Note: the PDK is modified. The flow below ran on ASAP7 with modified .lib files, in which the cells' delays, pin capacitances and power were randomly rescaled. The results are therefore not those of the original ASAP7. The other PDK files (.lef, .gds, wire RC) are unchanged.

--- src/rtl/mult_unit.sv ---
// mult_unit: sequential 32x32->64 shift-add multiplier with architectural HI/LO.
// Handles mult/multu (33-cycle latency), mthi/mtlo writes, and supplies hi/lo.
module mult_unit (
    input  logic        clk,
    input  logic        reset,
    input  logic        start,
    input  logic        is_signed,
    input  logic [31:0] a,
    input  logic [31:0] b,
    input  logic        wr_hi,
    input  logic        wr_lo,
    input  logic [31:0] wdata,
    output logic        busy,
    output logic        done,
    output logic [31:0] hi,
    output logic [31:0] lo
);

    typedef enum logic [1:0] {
        S_IDLE = 2'd0,
        S_RUN  = 2'd1,
        S_FIX  = 2'd2
    } state_t;

    state_t      r_state;
    state_t      w_state_next;

    logic [63:0] r_acc;
    logic [31:0] r_mcand;
    logic [31:0] r_mplier;
    logic [4:0]  r_cnt;
    logic        r_neg;
    logic        r_done;
    logic [31:0] r_hi;
    logic [31:0] r_lo;

    logic [31:0] w_mcand_in;
    logic [31:0] w_mplier_in;
    logic [32:0] w_sum;
    logic [63:0] w_acc_shift;
    logic [63:0] w_prod;

    assign busy = (r_state != S_IDLE);
    assign done = r_done;
    assign hi   = r_hi;
    assign lo   = r_lo;

    // State register
    always_ff @(posedge clk) begin
        if (reset) begin
            r_state <= S_IDLE;
        end else begin
            r_state <= w_state_next;
        end
    end

    // Next-state logic
    always_comb begin
        w_state_next = r_state;
        case (r_state)
            S_IDLE: if (start) w_state_next = S_RUN;
            S_RUN:  if (r_cnt == 5'd31) w_state_next = S_FIX;
            S_FIX:  w_state_next = S_IDLE;
            default: w_state_next = S_IDLE;
        endcase
    end

    // Operand magnitudes, one shift-add iteration, and sign-corrected product
    always_comb begin
        w_mcand_in  = (is_signed && a[31]) ? (~a + 32'd1) : a;
        w_mplier_in = (is_signed && b[31]) ? (~b + 32'd1) : b;
        w_sum       = {1'b0, r_acc[63:32]} + (r_mplier[0] ? {1'b0, r_mcand} : 33'd0);
        // The carry out of the upper-half add becomes bit 63 after the shift
        w_acc_shift = {w_sum, r_acc[31:1]};
        w_prod      = r_neg ? (~r_acc + 64'd1) : r_acc;
    end

    // Working registers, HI/LO architectural registers and done pulse
    always_ff @(posedge clk) begin
        if (reset) begin
            r_acc    <= '0;
            r_mcand  <= '0;
            r_mplier <= '0;
            r_cnt    <= '0;
            r_neg    <= 1'b0;
            r_done   <= 1'b0;
            r_hi     <= '0;
            r_lo     <= '0;
        end else begin
            r_done <= 1'b0;
            case (r_state)
                S_IDLE: begin
                    if (start) begin
                        r_neg    <= is_signed & (a[31] ^ b[31]);
                        r_mcand  <= w_mcand_in;
                        r_mplier <= w_mplier_in;
                        r_acc    <= '0;
                        r_cnt    <= '0;
                    end else begin
                        if (wr_hi) r_hi <= wdata;
                        if (wr_lo) r_lo <= wdata;
                    end
                end
                S_RUN: begin
                    r_acc    <= w_acc_shift;
                    r_mplier <= {1'b0, r_mplier[31:1]};
                    r_cnt    <= r_cnt + 5'd1;
                end
                S_FIX: begin
                    r_hi   <= w_prod[63:32];
                    r_lo   <= w_prod[31:0];
                    r_done <= 1'b1;
                end
                default: ;
            endcase
        end
    end

endmodule

--- config.mk ---
export PLATFORM = asap7
export DESIGN_NAME = mult_unit
export DESIGN_NICKNAME = d
export VERILOG_FILES = /design/src/rtl/mult_unit.sv
export SDC_FILE = /design/constraint.sdc
export NUM_CORES = 1
export LEC_CHECK = 0
export BC_NLDM_LIB_FILES = /design/modified/asap7sc7p5t_AO_RVT_FF_nldm_211120.lib /design/modified/asap7sc7p5t_INVBUF_RVT_FF_nldm_220122.lib /design/modified/asap7sc7p5t_OA_RVT_FF_nldm_211120.lib /design/modified/asap7sc7p5t_SIMPLE_RVT_FF_nldm_211120.lib /design/modified/asap7sc7p5t_SEQ_RVT_FF_nldm_220123.lib
export BUFFER_PORTS_ARGS = -buffer_cell BUFx3_ASAP7_75t_R
export CORE_MARGIN = 0.5
export CORE_UTILIZATION = 61
export CORNER = BC
export CTS_CLUSTER_SIZE = 40
export DETAILED_ROUTE_END_ITERATION = 10
export PLACE_DENSITY = 0.82
export REMOVE_ABC_BUFFERS = 1
export SYNTH_ARGS = -nofsm -noshare
export SYNTH_HDL_FRONTEND = slang
export SYNTH_SLANG_ARGS = --single-unit
--- constraint.sdc ---
# times in ps, capacitances in fF
create_clock -name clk -period 470 [get_ports clk]
set_input_delay 94 -clock clk [delete_from_list [all_inputs] [get_ports clk]]
set_output_delay 94 -clock clk [all_outputs]
set_load 3 [all_outputs]
--- asap7_excerpts/config.mk ---
# Some lines of asap7/config.mk
# The design's config.mk overrides what is set with ?=.
export DONT_USE_CELLS          = *x1p*_ASAP7* *xp*_ASAP7*
export DONT_USE_CELLS          += SDF* ICG*
export IO_PLACER_H             ?= M4
export IO_PLACER_V             ?= M5
export PLACE_DENSITY ?= 0.60
export MIN_ROUTING_LAYER       ?= M2
export MIN_CLK_ROUTING_LAYER   ?= M4
export MAX_ROUTING_LAYER       ?= M7
--- asap7_excerpts/tech.lef ---
# Some lines of asap7/lef/asap7_tech_1x_201209.lef
LAYER M1
  TYPE ROUTING ;
  DIRECTION VERTICAL ;
  PITCH 0.036 ;
  WIDTH 0.018 ;
END M1
LAYER M2
  TYPE ROUTING ;
  DIRECTION HORIZONTAL ;
  WIDTH 0.018 ;
  PITCH 0.045 0.036 ;
END M2
LAYER M3
  TYPE ROUTING ;
  DIRECTION VERTICAL ;
  PITCH 0.036 ;
  WIDTH 0.018 ;
END M3
LAYER M4
  TYPE ROUTING ;
  DIRECTION HORIZONTAL ;
  PITCH 0.048 ;
  WIDTH 0.024 ;
END M4
LAYER M5
  TYPE ROUTING ;
  DIRECTION VERTICAL ;
  PITCH 0.048 ;
  WIDTH 0.024 ;
END M5
LAYER M6
  TYPE ROUTING ;
  DIRECTION HORIZONTAL ;
  PITCH 0.064 ;
  WIDTH 0.032 ;
END M6
LAYER M7
  TYPE ROUTING ;
  DIRECTION VERTICAL ;
  PITCH 0.064 ;
  WIDTH 0.032 ;
  TYPE ROUTING ;
  DIRECTION VERTICAL ;
END M7
# Some lines of asap7/lef/asap7sc7p5t_28_R_1x_220121a.lef
SITE asap7sc7p5t
  CLASS CORE ;
  SIZE 0.054 BY 0.270 ;
END asap7sc7p5t
--- asap7_excerpts/setRC.tcl ---
# Some lines of asap7/setRC.tcl
# Resistance in kohm and capacitance in fF, per um of wire. Final timing uses extracted values instead.
set_layer_rc -layer M2 -resistance 4.62311E-02 -capacitance 1.84542E-01
set_layer_rc -layer M3 -resistance 3.63251E-02 -capacitance 1.53955E-01
set_layer_rc -layer M4 -resistance 2.03083E-02 -capacitance 1.89434E-01
set_layer_rc -layer M5 -resistance 1.93005E-02 -capacitance 1.71593E-01
set_layer_rc -layer M6 -resistance 1.18619E-02 -capacitance 1.76146E-01
set_layer_rc -layer M7 -resistance 1.25311E-02 -capacitance 1.47030E-01
set_wire_rc -signal -resistance 3.23151E-02 -capacitance 1.73323E-01
set_wire_rc -clock -resistance 5.13971E-02 -capacitance 1.44549E-01
--- asap7_excerpts/modified/cells.lib ---
/* Modified .lib (not the original ASAP7 values) */
/* An excerpt, not the whole library; the values are the modified ones that the flow read. It holds,
   for a selection of cell families, the type with the most total area after synthesis (run 1). Some
   cells of the worst setup path after layout (run 1) are included. Delay tables are given for some
   arcs of that path, cut to the rows and columns near its slews and loads. Of an arc's conditions,
   only those that set its delay on the path are kept. The other tables are samples, cut to their
   first index points. All files have the units and conditions of the first. Other cells, attributes
   and tables are omitted. */
/* /design/modified/asap7sc7p5t_AO_RVT_FF_nldm_211120.lib (modified) */
library (asap7sc7p5t_AO_RVT_FF_nldm_211120) {
  delay_model : table_lookup;
  capacitive_load_unit (1,ff);
  leakage_power_unit : "1pW";
  time_unit : "1ps";
  voltage_unit : "1V";
  input_threshold_pct_fall : 50;
  input_threshold_pct_rise : 50;
  nom_voltage : 0.77;
  output_threshold_pct_fall : 50;
  output_threshold_pct_rise : 50;
  slew_lower_threshold_pct_fall : 10;
  slew_lower_threshold_pct_rise : 10;
  slew_upper_threshold_pct_fall : 90;
  slew_upper_threshold_pct_rise : 90;
  lu_table_template (delay_template_7x7_x1) {
    variable_1 : input_net_transition;
    variable_2 : total_output_net_capacitance;
  }
  cell (AO21x1_ASAP7_75t_R) {
    area : 0.08748;
    leakage_power () {
      value : 107.44;
    }
    pin (Y) {
      direction : output;
      function : "(A1 * A2) + (B)";
      timing () {
        related_pin : "A2";
        timing_sense : positive_unate;
        timing_type : combinational;
        cell_rise (delay_template_7x7_x1) {
          index_1 ("5, 10");
          index_2 ("0.72, 1.44");
          values ( \
            "13.6296, 16.127", \
            "15.1503, 17.6443" \
          );
        }
      }
    }
    pin (A1) {
      direction : input;
      capacitance : 0.607608;
    }
    pin (A2) {
      direction : input;
      capacitance : 0.62149;
    }
    pin (B) {
      direction : input;
      capacitance : 0.621774;
    }
  }
}
/* /design/modified/asap7sc7p5t_INVBUF_RVT_FF_nldm_220122.lib (modified) */
library (asap7sc7p5t_INVBUF_RVT_FF_nldm_211120) {
  lu_table_template (delay_template_7x7_x1) {
    variable_1 : input_net_transition;
    variable_2 : total_output_net_capacitance;
  }
  power_lut_template (power_template_7x7_x1) {
    variable_1 : input_transition_time;
    variable_2 : total_output_net_capacitance;
  }
  cell (BUFx2_ASAP7_75t_R) {
    area : 0.0729;
    leakage_power () {
      value : 86.9786;
    }
    pin (Y) {
      direction : output;
      function : "A";
      internal_power () {
        related_pin : "A";
        rise_power (power_template_7x7_x1) {
          index_1 ("5, 10, 20");
          index_2 ("1.44, 2.88");
          values ( \
            "0.155462, 0.162556", \
            "0.150808, 0.156986", \
            "0.146858, 0.151173" \
          );
        }
      }
    }
    pin (A) {
      direction : input;
      capacitance : 0.605894;
    }
  }
  cell (BUFx3_ASAP7_75t_R) {
    area : 0.08748;
    pin (Y) {
      direction : output;
      function : "A";
      timing () {
        related_pin : "A";
        timing_sense : positive_unate;
        timing_type : combinational;
        cell_fall (delay_template_7x7_x1) {
          index_1 ("20, 40");
          index_2 ("46.08, 92.16");
          values ( \
            "50.8579, 85.1381", \
            "55.6385, 89.8815" \
          );
        }
      }
    }
    pin (A) {
      direction : input;
      capacitance : 0.728189;
    }
  }
  cell (INVx1_ASAP7_75t_R) {
    area : 0.04374;
    leakage_power () {
      value : 23.1575;
    }
    pin (Y) {
      direction : output;
      function : "!A";
      timing () {
        related_pin : "A";
        timing_sense : negative_unate;
        timing_type : combinational;
        cell_rise (delay_template_7x7_x1) {
          index_1 ("5, 10, 20");
          index_2 ("0.72, 1.44");
          values ( \
            "5.86879, 8.10032", \
            "7.5389, 10.0005", \
            "9.90243, 13.1722" \
          );
        }
      }
    }
    pin (A) {
      direction : input;
      capacitance : 0.786273;
    }
  }
}
/* /design/modified/asap7sc7p5t_OA_RVT_FF_nldm_211120.lib (modified) */
library (asap7sc7p5t_OA_RVT_FF_nldm_211120) {
  lu_table_template (delay_template_7x7_x1) {
    variable_1 : input_net_transition;
    variable_2 : total_output_net_capacitance;
  }
  cell (OAI22x1_ASAP7_75t_R) {
    area : 0.1458;
    leakage_power () {
      value : 135.688;
    }
    pin (Y) {
      direction : output;
      function : "(!A1 * !A2) + (!B1 * !B2)";
      timing () {
        related_pin : "B2";
        timing_sense : negative_unate;
        timing_type : combinational;
        when : "(A1 * A2 * !B1)";
        cell_rise (delay_template_7x7_x1) {
          index_1 ("10, 20");
          index_2 ("0.72, 1.44");
          values ( \
            "12.7872, 15.0698", \
            "16.1932, 18.8543" \
          );
        }
      }
    }
    pin (A1) {
      direction : input;
      capacitance : 0.994041;
    }
    pin (A2) {
      direction : input;
      capacitance : 1.10821;
    }
    pin (B1) {
      direction : input;
      capacitance : 0.916644;
    }
    pin (B2) {
      direction : input;
      capacitance : 1.03689;
    }
  }
}
/* /design/modified/asap7sc7p5t_SIMPLE_RVT_FF_nldm_211120.lib (modified) */
library (asap7sc7p5t_SIMPLE_RVT_FF_nldm_250407) {
  lu_table_template (delay_template_7x7) {
    variable_1 : input_net_transition;
    variable_2 : total_output_net_capacitance;
  }
  power_lut_template (power_template_7x7) {
    variable_1 : input_transition_time;
    variable_2 : total_output_net_capacitance;
  }
  cell (AND2x2_ASAP7_75t_R) {
    area : 0.08748;
    cell_leakage_power : 60.3171;
    leakage_power () {
      value : 60.3171;
    }
    pin (Y) {
      direction : output;
      function : "(A * B)";
      timing () {
        related_pin : "A";
        timing_sense : positive_unate;
        timing_type : combinational;
        cell_rise (delay_template_7x7) {
          index_1 ("10, 20, 40");
          index_2 ("1.44, 2.88, 5.76");
          values ( \
            "21.8936, 25.4045, 31.4587", \
            "24.3384, 27.868, 33.9401", \
            "27.8547, 31.4539, 37.6338" \
          );
        }
      }
    }
    pin (A) {
      direction : input;
      capacitance : 0.565527;
    }
    pin (B) {
      direction : input;
      capacitance : 0.577011;
    }
  }
  cell (MAJx2_ASAP7_75t_R) {
    area : 0.13122;
    cell_leakage_power : 87.3728;
    leakage_power () {
      value : 87.3728;
    }
    pin (Y) {
      direction : output;
      function : "(A * B) + (A * C) + (B * C)";
      timing () {
        related_pin : "A";
        timing_sense : positive_unate;
        timing_type : combinational;
        cell_rise (delay_template_7x7) {
          index_1 ("5, 10, 20");
          index_2 ("1.44, 2.88");
          values ( \
            "21.2672, 24.5575", \
            "23.1155, 26.4008", \
            "26.7719, 30.0473" \
          );
        }
      }
    }
    pin (A) {
      direction : input;
      capacitance : 0.759102;
    }
    pin (B) {
      direction : input;
      capacitance : 1.4383;
    }
    pin (C) {
      direction : input;
      capacitance : 1.23862;
    }
  }
  cell (NAND2x1_ASAP7_75t_R) {
    area : 0.08748;
    cell_leakage_power : 46.7346;
    leakage_power () {
      value : 46.7346;
    }
    pin (Y) {
      direction : output;
      function : "(!A) + (!B)";
      timing () {
        related_pin : "A";
        timing_sense : negative_unate;
        timing_type : combinational;
        cell_rise (delay_template_7x7) {
          index_1 ("5, 10, 20");
          index_2 ("0.72, 1.44");
          values ( \
            "7.67739, 9.65963", \
            "9.30004, 11.2941", \
            "12.1714, 14.544" \
          );
        }
      }
    }
    pin (A) {
      direction : input;
      capacitance : 1.08977;
    }
    pin (B) {
      direction : input;
      capacitance : 1.09136;
    }
  }
  cell (NOR2x1_ASAP7_75t_R) {
    area : 0.08748;
    cell_leakage_power : 59.6348;
    leakage_power () {
      value : 59.6348;
    }
    pin (Y) {
      direction : output;
      function : "(!A * !B)";
      timing () {
        related_pin : "A";
        timing_sense : negative_unate;
        timing_type : combinational;
        cell_rise (delay_template_7x7) {
          index_1 ("5, 10, 20");
          index_2 ("0.72, 1.44, 2.88");
          values ( \
            "6.58985, 8.42458, 12.0131", \
            "7.77353, 9.66682, 13.2732", \
            "9.29849, 11.5558, 15.5631" \
          );
        }
      }
    }
    pin (A) {
      direction : input;
      capacitance : 1.10033;
    }
    pin (B) {
      direction : input;
      capacitance : 1.11523;
    }
  }
  cell (OR2x2_ASAP7_75t_R) {
    area : 0.08748;
    pin (Y) {
      direction : output;
      function : "(A) + (B)";
      timing () {
        related_pin : "B";
        timing_sense : positive_unate;
        timing_type : combinational;
        cell_fall (delay_template_7x7) {
          index_1 ("80, 160, 320");
          index_2 ("1.44, 2.88, 5.76");
          values ( \
            "27.5974, 29.9062, 33.6359", \
            "35.2778, 37.8179, 41.7296", \
            "46.2194, 49.0275, 53.3775" \
          );
        }
      }
    }
    pin (A) {
      direction : input;
      capacitance : 0.476519;
    }
    pin (B) {
      direction : input;
      capacitance : 0.474795;
    }
  }
  cell (OR3x1_ASAP7_75t_R) {
    area : 0.08748;
    cell_leakage_power : 87.368;
    leakage_power () {
      value : 87.368;
    }
    pin (Y) {
      direction : output;
      function : "(A) + (B) + (C)";
    }
    pin (A) {
      direction : input;
      capacitance : 0.542567;
    }
    pin (B) {
      direction : input;
      capacitance : 0.508945;
    }
    pin (C) {
      direction : input;
      capacitance : 0.536402;
    }
  }
  cell (XNOR2x2_ASAP7_75t_R) {
    area : 0.16038;
    cell_leakage_power : 219.198;
    leakage_power () {
      value : 219.198;
    }
    pin (Y) {
      direction : output;
      function : "(A * B) + (!A * !B)";
      timing () {
        related_pin : "B";
        timing_sense : non_unate;
        timing_type : combinational;
        cell_rise (delay_template_7x7) {
          index_1 ("10, 20");
          index_2 ("2.88, 5.76");
          values ( \
            "32.8993, 38.471", \
            "36.5064, 42.0823" \
          );
        }
      }
      internal_power () {
        related_pin : "B";
        rise_power (power_template_7x7) {
          index_1 ("5, 10, 20");
          index_2 ("1.44, 2.88");
          values ( \
            "0.666255, 0.67677", \
            "0.65989, 0.669776", \
            "0.656032, 0.666115" \
          );
        }
      }
    }
    pin (A) {
      direction : input;
      capacitance : 0.85497;
    }
    pin (B) {
      direction : input;
      capacitance : 0.801329;
    }
  }
}
/* /design/modified/asap7sc7p5t_SEQ_RVT_FF_nldm_220123.lib (modified) */
library (asap7sc7p5t_SEQ_RVT_FF_nldm_220123) {
  lu_table_template (delay_template_7x7) {
    variable_1 : input_net_transition;
    variable_2 : total_output_net_capacitance;
  }
  power_lut_template (passive_power_template_7x1) {
    variable_1 : input_transition_time;
  }
  cell (DFFHQNx1_ASAP7_75t_R) {
    area : 0.2916;
    leakage_power () {
      value : 159.74;
    }
    pin (QN) {
      direction : output;
      function : "IQN";
    }
    pin (CLK) {
      direction : input;
      capacitance : 0.422828;
      internal_power () {
        when : "(!D * !QN)";
        fall_power (passive_power_template_7x1) {
          index_1 ("5, 10, 20");
          values ( \
            "0.46716, 0.463389, 0.460033" \
          );
        }
      }
    }
    pin (D) {
      direction : input;
      capacitance : 0.503293;
    }
    ff (IQN,IQNN) {
      clocked_on : "CLK";
      next_state : "!D";
    }
  }
  cell (DFFHQNx2_ASAP7_75t_R) {
    area : 0.30618;
    pin (QN) {
      direction : output;
      function : "IQN";
      timing () {
        related_pin : "CLK";
        timing_sense : non_unate;
        timing_type : rising_edge;
        cell_fall (delay_template_7x7) {
          index_1 ("5, 10, 20");
          index_2 ("2.88, 5.76, 11.52");
          values ( \
            "43.1145, 49.5061, 59.1009", \
            "44.6266, 51.02, 60.6147", \
            "47.3054, 53.6981, 63.2934" \
          );
        }
      }
    }
    pin (CLK) {
      direction : input;
      capacitance : 0.422787;
    }
    pin (D) {
      direction : input;
      capacitance : 0.503458;
    }
    ff (IQN,IQNN) {
      clocked_on : "CLK";
      next_state : "!D";
    }
  }
}
The following results are with the modified .lib, not the original.
# The excerpt's cells in the synthesized netlist (run 1)
[synth_cells_by_type]
columns = ["lib_cell", "n", "area_um2"]
rows = [
  ["DFFHQNx1", 201, 58.612],
  ["XNOR2x2", 141, 22.614],
  ["BUFx2", 170, 12.393],
  ["OAI22x1", 65, 9.477],
  ["AO21x1", 104, 9.098],
  ["NAND2x1", 86, 7.523],
  ["OR3x1", 75, 6.561],
  ["NOR2x1", 70, 6.124],
  ["INVx1", 122, 5.336],
  ["AND2x2", 57, 4.986],
  ["OR2x2", 57, 4.986],
  ["MAJx2", 14, 1.837],
  ["BUFx3", 5, 0.437],
  ["other types (32)", 583, 73.877],
  ["all cells", 1750, 223.861],
]

# Cell delays on the worst setup path of the routed design (run 1)
# Extracted parasitics: loads include the wires, and delays are computed at the effective capacitance, not at the whole load.
[layout_path_start]
path_type = "flip-flop to flip-flop"
launch_clk_at_ps = 69.6
[layout_path_arcs]
columns = ["lib_cell", "arc", "edges", "input_wire_delay_ps", "in_slew_ps", "fanout", "load_fF", "cell_delay_ps", "t_out_ps"]
rows = [
  ["DFFHQNx2", "CLK to QN", "rise to fall", 0.0, 11.8, 5, 4.24, 48.0, 117.6],
  ["BUFx3", "A to Y", "fall to fall", 0.2, 25.0, 67, 59.03, 43.7, 161.5],
  ["OR2x2", "B to Y", "fall to fall", 36.9, 153.1, 2, 1.54, 34.8, 233.2],
  ["XNOR2x2", "B to Y", "fall to rise", 0.1, 10.7, 6, 4.62, 36.2, 269.5],
  ["AND4x1", "A to Y", "rise to rise", 0.7, 26.1, 2, 1.34, 37.0, 307.2],
  ["AND4x1", "D to Y", "rise to rise", 0.1, 20.2, 2, 1.37, 36.1, 343.4],
  ["AND2x2", "A to Y", "rise to rise", 0.1, 20.4, 1, 0.71, 22.6, 366.1],
  ["AO21x1", "A2 to Y", "rise to rise", 0.1, 9.6, 1, 0.92, 15.7, 381.8],
  ["XNOR2x2", "A to Y", "rise to fall", 0.1, 10.0, 1, 1.10, 34.6, 416.5],
  ["OAI22x1", "B2 to Y", "fall to rise", 0.1, 10.4, 1, 0.57, 12.5, 429.0],
]
[layout_capture]
t_arrival_ps = 429.0
required_time_ps = 522.5
slack_ps = 93.4

The following results are with the modified .lib, not the original.
==> reports/metrics.yaml, run 1 <==
drv_slew: 0
path_clk_slew_ps: 12
yosysTopAreaCellShare: 0.262
vias: 16911
vias_per_cell: 8.73
wl_m2_um: 1730
r2r_setup_slack_ps: 93
whs_path_depth: 1
required_ps: 522
die_area_um2: 406
synthArstFlopShare: 0
worst-setup-path-type: "flop to flop"
start_util: 0.620
clock_skew_ps: 6.16
grt_pass1_wl_um: 7590
path_max_fanout: 67
drt-total-wl_um: 4890
die_w_um: 20.2
tritoncts: "built"
synth_cell_types: 45
dieHeight_um: 20.2
numCtsBuffers: 22
wl_per_cell_um: 2.53
worstSkewPairLatency_ps: 70
dp.cells: 1897
portBuffers: 167
holdCritStartpoint: "r_mplier[30]"
path_cells: "BUFx3 > OR2x2 > XNOR2x2 > AND4x1 > AND4x1 > AND2x2 > AO21x1 > XNOR2x2 > OAI22x1"
nNetsFinal: 1884
clockBufferDepth: 3
dp_hpwl_um: 3650
worstMarginPinSlew_ps: 193
critical_path_arrival_ps: 429
ir_drop_uv: 2110
grtUsageTotal: 0.141
post-route-period-util: 0.801
yosys.area.top_type: "DFFHQNx1"
drv_cap: 0
whs_ps: 35.0
place_congestion: 0.589
synth_cells: 1750
status: "completed"
m4_length_um: 534
final_core_util: 0.655
cts_setup_buffers: 0
io_pins: 168
r2r-end: "r_acc[62]"
ys.flop_type: "DFFHQNx1"
yosys-top-cells-count: "201 x DFFHQNx1, 170 x BUFx2, 141 x XNOR2x2, 122 x INVx1, 104 x AO21x1"
endpoint_kind: "flop"
clkSinkCount: 201
holdPathEnd: "r_mplier[30]"
rows: 70
power_mw: 1.11
setup_viol: 0
synth-seq-cells: 201
wl_m3_um: 2500
cts_max_level: 1
power_density_nw_per_um2: 4700
final-hold-violation-count: 0
finalCriticalPeriod_ps: 377
syn_avg_cell_area_um2: 0.128
max_stage_delay_ps: 48
max_slew_margin: 0.398
drive_gt1_frac: 0.413
drcViolationCount: 0
finalNonFillerCells: 1937
fmax_mhz: 2660
syn_to_final_growth_pct: 5.69
grt_pass1_vias: 14993
yosys-top-cells-area: "DFFHQNx1 26%, XNOR2x2 10%, BUFx2 5.5%"
grt_setup_unrepaired: "no"
dpl_worst_slack_ps: 116
root_buffer: "BUFx4"
core_area_um2: 361
syn_area_um2: 224
top_layer_used: "M5"
n_fill_cell: 1887
hold_buffers: 0
postRouteAntennaNets: 0
start_kind: "flop"
grt.overflow.total: 0
antenna_cells: 0
drtIter0Drc: 531
leakage_nw: 173
seq_area_frac_synth: 0.262
yosys.cell_count.top_type: "DFFHQNx1"
fin_ws_ps: 93.4
min-delay-path-class: "flop to flop"
reg2regPathDepth: 9
slowest_stage: "DFFHQNx2"
rr_startpoint: "r_mplier[0]"
grt_max_degree: 69
ys_warn_count: 1
drtPass1Iterations: 4
cts_resized: 0
[registers in the layout (all words and copies together), names as in the netlist]
register / count
hi: 32
r_neg: 1
r_mcand: 32
r_state: 2
r_cnt: 5
done: 1
r_acc: 64
lo: 32
r_mplier: 32
[where the power goes]
| group | total (mW) | internal, mW | switching (mW) |
|---|---|---|---|
| logic | 0.248 | 0.105 | 0.142 |
| clock network | 0.384 | 0.168 | 0.216 |
| registers | 0.480 | 0.440 | 0.0402 |
| total | 1.11 | 0.713 | 0.399 |
[placed cells by master, fill, tap and decap left out, types with 10 or more instances in the layout]
cell / synthesis / layout
OA21x2: 90 / 90
OAI22x1: 65 / 65
AND2x2: 57 / 57
XOR2x2: 28 / 28
MAJx2: 14 / 14
OR3x1: 75 / 75
AND4x1: 43 / 43
AO21x1: 104 / 104
AO221x1: 10 / 10
OA222x2: 14 / 14
OA22x2: 12 / 12
BUFx3: 5 / 178
AO32x1: 25 / 25
AOI21x1: 28 / 28
NOR3x1: 15 / 15
BUFx8: 0 / 19
AO22x1: 20 / 20
INVx1: 122 / 126
AND5x1: 20 / 20
OAI21x1: 33 / 33
AOI211x1: 48 / 48
OR5x1: 17 / 17
XNOR2x2: 141 / 141
OR4x1: 25 / 25
NAND2x1: 86 / 86
NOR2x1: 70 / 70
DFFHQNx1: 201 / 200
AND3x1: 39 / 37
OA211x2: 77 / 77
OR2x2: 57 / 57
[worst max-delay path, delay by kind of cell, from the launching register on]
family / cells / cell delay [ps]
AND/OR/NAND/NOR: 4 / 130
AO/OA/AOI/OAI: 2 / 28
buffers and inverters: 1 / 44
flip-flops: 1 / 48
XOR/XNOR: 2 / 71
[layout make-up]
type,count,area (um2),share of cell area
Inverter,122,5.34,0.0226
Clock buffer,31,4.55,0.0192
Multi-Input combinational cell,1250,147,0.621
Clock inverter,9,0.744,0.00314
Sequential cell,201,58.6,0.248
Timing Repair Buffer,184,16.4,0.0695
Tap cell,140,4.08,0.0173
[per-layer routing]
| metal | up-vias | GRT usage |
|---|---|---|
| M7 | - | 0 |
| M6 | 0 | 0 |
| M5 | 0 | 0.0228 |
| M4 | 159 | 0.0248 |
| M3 | 1156 | 0.305 |
| M2 | 9244 | 0.328 |
| M1 | 6352 | - |
[through the flow]
stage / cell area [um2] / TNS [ps]
after floorplan: 211 / -3383
after global placement: 231 / 0
after CTS: 237 / 0
after global routing: 237 / 0
final: 237 / 0
after detailed placement: 231 / 0
[worst max-delay path by stage]
stage | from | to | slack (ps) | cells after the start
floorplan | r_mplier[0] | r_acc[52] | -162 | 8
global placement | reset | r_acc[60] | 117 | 6
detailed placement | reset | r_acc[60] | 116 | 6
CTS | r_acc[32] | r_acc[53] | 109 | 11
global route | r_mplier[0] | r_acc[62] | 89 | 9
finish | r_mplier[0] | r_acc[62] | 93 | 9
[cell families after synthesis]
family	after synthesis	share of synthesized area
AO/OA/AOI/OAI	551	0.305
AND/OR/NAND/NOR	513	0.219
buffers and inverters	299	0.0825
flip-flops	201	0.262
XOR/XNOR	171	0.123
adder cells (fa/ha/maj)	15	0.00912
Note: power is estimated with default switching activity, not from simulation.
==> inputs of run 2 (changes only) <==
==> constraint.sdc (replaced) <==
# times in ps, capacitances in fF
create_clock -name clk -period 395 [get_ports clk]
set_input_delay 79 -clock clk [delete_from_list [all_inputs] [get_ports clk]]
set_output_delay 79 -clock clk [all_outputs]
set_load 3 [all_outputs]
The following results are with the modified .lib, not the original.
==> run 2 against run 1 <==
Compared with the run above: critical path depth increased by 2; clock power up 13%; cell area rose by 0.32%; sequential power up 18%; fmax increased by 4.9%; setup slack lost 57 ps; clock skew down 1.1 ps; sequential share of layout area shrank 0.079 points; first-iteration DRC count down 24%; largest power group unchanged; highest routed layer unchanged.
==> reports/metrics.yaml, run 2 (same netlist as run 1, synthesis figures left out) <==
start_kind: "flop"
p_seq_frac: 0.437
leakage_nw: 174
clock_skew_ps: 5.09
drt-total-wl_um: 4870
max_slew_margin: 0.497
wl_per_cell_um: 2.50
pwr-share-comb: 0.229
vias_per_cell: 8.72
start_util: 0.620
largest_register_ffs: 64
die_w_um: 20.2
worstMarginPinSlew_ps: 161
worst-setup-path-type: "flop to flop"
die_area_um2: 406
dieHeight_um: 20.2
finalCriticalPeriod_ps: 359
dp_hpwl_um: 3620
core_area_um2: 361
drv_cap: 0
crit_top_cell: "OR3x1"
final-hold-violation-count: 0
vias: 17025
post-route-period-util: 0.909
hold_buffers: 0
max_stage_delay_ps: 55
path_cells: "OR3x1 > INVx1 > FAx1 > AND2x2 > OR3x1 > OA211x2 > OA21x2 > OAI21x1 > AO21x1 > XNOR2x2 > OAI22x1"
required_ps: 446
r2r_setup_slack_ps: 36
postRouteAntennaNets: 0
syn_to_final_growth_pct: 6.03
clockBufferDepth: 3
grt_max_degree: 48
antenna_cells: 0
rows: 70
grt.overflow.total: 0
drtIter0Drc: 405
grt_pass1_wl_um: 7560
clkSinkCount: 201
worstSkewPairLatency_ps: 69
min-delay-path-class: "input pin to flop"
setup_tns_ps: 0
switching_share: 0.358
status: "completed"
grt_setup_unrepaired: "no"
endpoint_kind: "flop"
whs_ps: 29.6
fmax_mhz: 2790
place_congestion: 0.604
portBuffers: 167
ir_drop_uv: 2210
grt_pass1_vias: 15169
cts_max_level: 1
drtPass1Iterations: 4
power_density_nw_per_um2: 5470
p_switching_uw: 466
root_buffer: "BUFx4"
cts_resized: 0
intPower_uw: 833
path_clk_slew_ps: 12
power_frac_clock: 0.333
path_max_fanout: 10
final_common_cell: "DFFHQNx1"
setup_viol: 0
tritoncts: "built"
grtUsageTotal: 0.140
regMostFlops: "r_acc"
io_pins: 168
slowest_stage: "DFFHQNx2"
drcViolationCount: 0
final_cell_mix: "200 x DFFHQNx1, 199 x BUFx3, 141 x XNOR2x2"
critical_path_arrival_ps: 410
drv_slew: 0
cts_setup_buffers: 0
nNetsFinal: 1901
drive_gt1_frac: 0.418
numCtsBuffers: 21
## run 2: changes by cell type in the layout (fill, tap and decap cells not counted), sizes merged
cell,delta
CKINVDC,-1
BUF,+17
## run 2: final cells by class
class	count	area, um2
Clock inverter	8	0.408
Fill cell	1881	124
Tap cell	140	4.08
Inverter	122	5.34
Multi-Input combinational cell	1250	147
Clock buffer	30	4.24
Timing Repair Buffer	202	17.8
Sequential cell	201	58.6
## run 2: final timing paths
| path | startpoint | to | cells past startpoint |
|---|---|---|---|
| max | r_mplier[0] | r_acc[53] | 11 |
| max reg2reg | r_mplier[0] | r_acc[53] | 11 |
| min reg2reg | r_mplier[30] | r_mplier[30] | 1 |
| min | b[31] | r_mplier[31] | 2 |
## run 2: stage by stage
| step | power (mW) | util | std cells | instance area, um2 | worst slack, ps |
|---|---|---|---|---|---|
| after global routing | 1.34 | 0.657 | 1953 | 237 | 27.0 |
| after global placement | 0.875 | 0.644 | 1915 | 233 | 52.8 |
| after floorplan | 0.788 | - | 1573 | 211 | -237 |
| after detailed placement | 0.877 | 0.644 | 1915 | 233 | 49.2 |
| final | 1.30 | 0.657 | 1953 | 237 | 36.0 |
| after CTS | 1.30 | 0.657 | 1953 | 237 | 38.9 |
## run 2: critical path: cells and delay by family (launching register included)
| kind | cells | cell delay (ps) |
|---|---|---|
| AOI/OAI and AO/OA | 5 | 122 |
| xor gates and xnor gates | 1 | 38 |
| adders and majority gates | 1 | 32 |
| buffers and inverters | 1 | 14 |
| DFF | 1 | 55 |
| and+or+nand+nor | 3 | 78 |
## run 2: power groups by stage
stage          registers, mW  logic [mW]  clock network (mW)
2_1_floorplan          0.588       0.200                   0
3_3_place_gp           0.582       0.293                   0
3_5_place_dp           0.582       0.295                   0
4_1_cts                0.568       0.296               0.431
5_1_grt                0.570       0.311               0.455
6_report               0.568       0.298               0.433
## run 2: routing by layer
metal,global-route usage,routed length [um]
M2,0.333,1760
M3,0.296,2470
M4,0.0215,516
M5,0.0255,130
M6,0,0
M7,0,0
==> inputs of run 3 (changes only) <==
--- a/config.mk
+++ b/config.mk
@@ -13,7 +13,9 @@
 export CTS_CLUSTER_SIZE = 40
 export DETAILED_ROUTE_END_ITERATION = 10
 export PLACE_DENSITY = 0.82
+export RECOVER_POWER = 25
 export REMOVE_ABC_BUFFERS = 1
+export SKIP_LAST_GASP = 1
 export SYNTH_ARGS = -nofsm -noshare
 export SYNTH_HDL_FRONTEND = slang
 export SYNTH_SLANG_ARGS = --single-unit
The following results are with the modified .lib, not the original.
==> run 3 against run 2 <==
Compared with the run above: clock power hardly changed; cell area is 0.29% lower; final cell count stayed put; count of clock-buffer cells in the layout stayed put; flip-flop and latch count stayed put; register-to-register slack hardly changed; die area stayed put; total power is 0.15% lower; combinational power hardly changed; critical path type unchanged.
==> reports/metrics.yaml, run 3 (same netlist as run 1, synthesis figures left out) <==
critical_path_arrival_ps: 409
start_kind: "flop"
grtUsageTotal: 0.140
wl_per_cell_um: 2.49
root_buffer: "BUFx4"
final-hold-violation-count: 0
rows: 70
clock_skew_ps: 4.84
hold_buffers: 0
final_core_util: 0.655
leakage_nw: 173
grt_max_degree: 48
drtPass1Iterations: 4
finalCriticalPeriod_ps: 358
p_seq_frac: 0.438
antenna_cells: 0
dpl_cell_area_um2: 233
power_frac_clock: 0.334
nNetsFinal: 1901
power_density_nw_per_um2: 5480
place_congestion: 0.604
dieHeight_um: 20.2
vias: 16980
max_stage_delay_ps: 55
cts_resized: 0
drcViolationCount: 0
postRouteAntennaNets: 0
min-delay-path-class: "input pin to flop"
largest_register_ffs: 64
grt_pass1_vias: 15169
post-route-period-util: 0.907
vias_per_cell: 8.69
pwr-share-comb: 0.228
intPower_uw: 831
switching_share: 0.359
max_slew_margin: 0.502
regMostFlops: "r_acc"
die_area_um2: 406
path_max_fanout: 10
finalNonFillerCells: 1953
final_cell_mix: "200 x DFFHQNx1, 157 x BUFx3, 141 x XNOR2x2"
rr_startpoint: "r_mplier[0]"
core_area_um2: 361
dp.cells: 1915
clockBufferDepth: 3
ir_drop_uv: 2210
crit_start: "r_mplier[0]"
whs_ps: 29.7
numCtsBuffers: 21
drtIter0Drc: 405
p_switching_uw: 466
path_clk_slew_ps: 12
holdCritStartpoint: "b[31]"
cts_setup_buffers: 0
worst-setup-path-type: "flop to flop"
cts_max_level: 1
drv_cap: 0
n_fill_cell: 1899
die_w_um: 20.2
worstSkewPairLatency_ps: 69
grt_pass1_wl_um: 7560
final_common_cell: "DFFHQNx1"
clkSinkCount: 201
grt_setup_unrepaired: "no"
setup_viol: 0
drv_slew: 0
status: "completed"
endpoint_kind: "flop"
syn_to_final_growth_pct: 5.72
grt.overflow.total: 0
drt-total-wl_um: 4860
portBuffers: 167
tritoncts: "built"
dp_hpwl_um: 3620
start_util: 0.620
path_cells: "OR3x1 > INVx1 > FAx1 > AND2x2 > OR3x1 > OA211x2 > OA21x2 > OAI21x1 > AO21x1 > XNOR2x2 > OAI22x1"
drive_gt1_frac: 0.418
crit_top_cell: "OR3x1"
io_pins: 168
fmax_mhz: 2790
slowest_stage: "DFFHQNx2"
required_ps: 446
worstMarginPinSlew_ps: 159
stdcell_area_um2: 237
[run 3: layout make-up]
class                      count  area [um2]  area share
clock inverter                 8       0.408     0.00172
multi-input combinational   1250         147       0.620
inverter                     122        5.34      0.0225
timing repair buffer         202        17.2      0.0725
tap                          140        4.08      0.0172
clock buffer                  30        4.24      0.0179
sequential                   201        58.6       0.248
[run 3: worst max-delay path: cells and delay by family, from the launching register on]
kind,cells,cell delay (ps)
compound gates,5,121
simple gates,3,78
flops,1,55
xor+xnor,1,38
fa+ha+maj,1,33
buf+inv,1,14
[run 3: worst paths after layout]
path	endpoint	slack, ps	cells after the start
worst min-delay path	r_mplier[31]	30	2
worst max register to register	r_acc[53]	37	11
worst max-delay path	r_acc[53]	37	11
worst min register to register	r_mplier[30]	35	1
[run 3: stage by stage]
stage	TNS, ps	setup WS [ps]	power, mW
2_1_floorplan	-5783	-237	0.788
3_3_place_gp	0	52.8	0.875
3_5_place_dp	0	49.2	0.877
4_1_cts	0	38.9	1.30
5_1_grt	0	27.0	1.33
6_report	0	36.9	1.30
[run 3: power groups by stage]
stage	clock (mW)	sequential (mW)	combinational, mW
final	0.433	0.568	0.296
after detailed placement	0	0.582	0.295
after global routing	0.455	0.570	0.309
after floorplan	0	0.588	0.200
after global placement	0	0.582	0.293
after CTS	0.431	0.568	0.296
[run 3: routing by layer]
metal	track usage	share of wire	wire length [um]	up-vias
M1	-	-	-	6385
M2	0.333	0.36	1750	9224
M3	0.296	0.50	2440	1191
M4	0.0215	0.11	531	178
M5	0.0255	0.029	141	2
M6	0	0.00021	1	0
M7	0	0	0	-
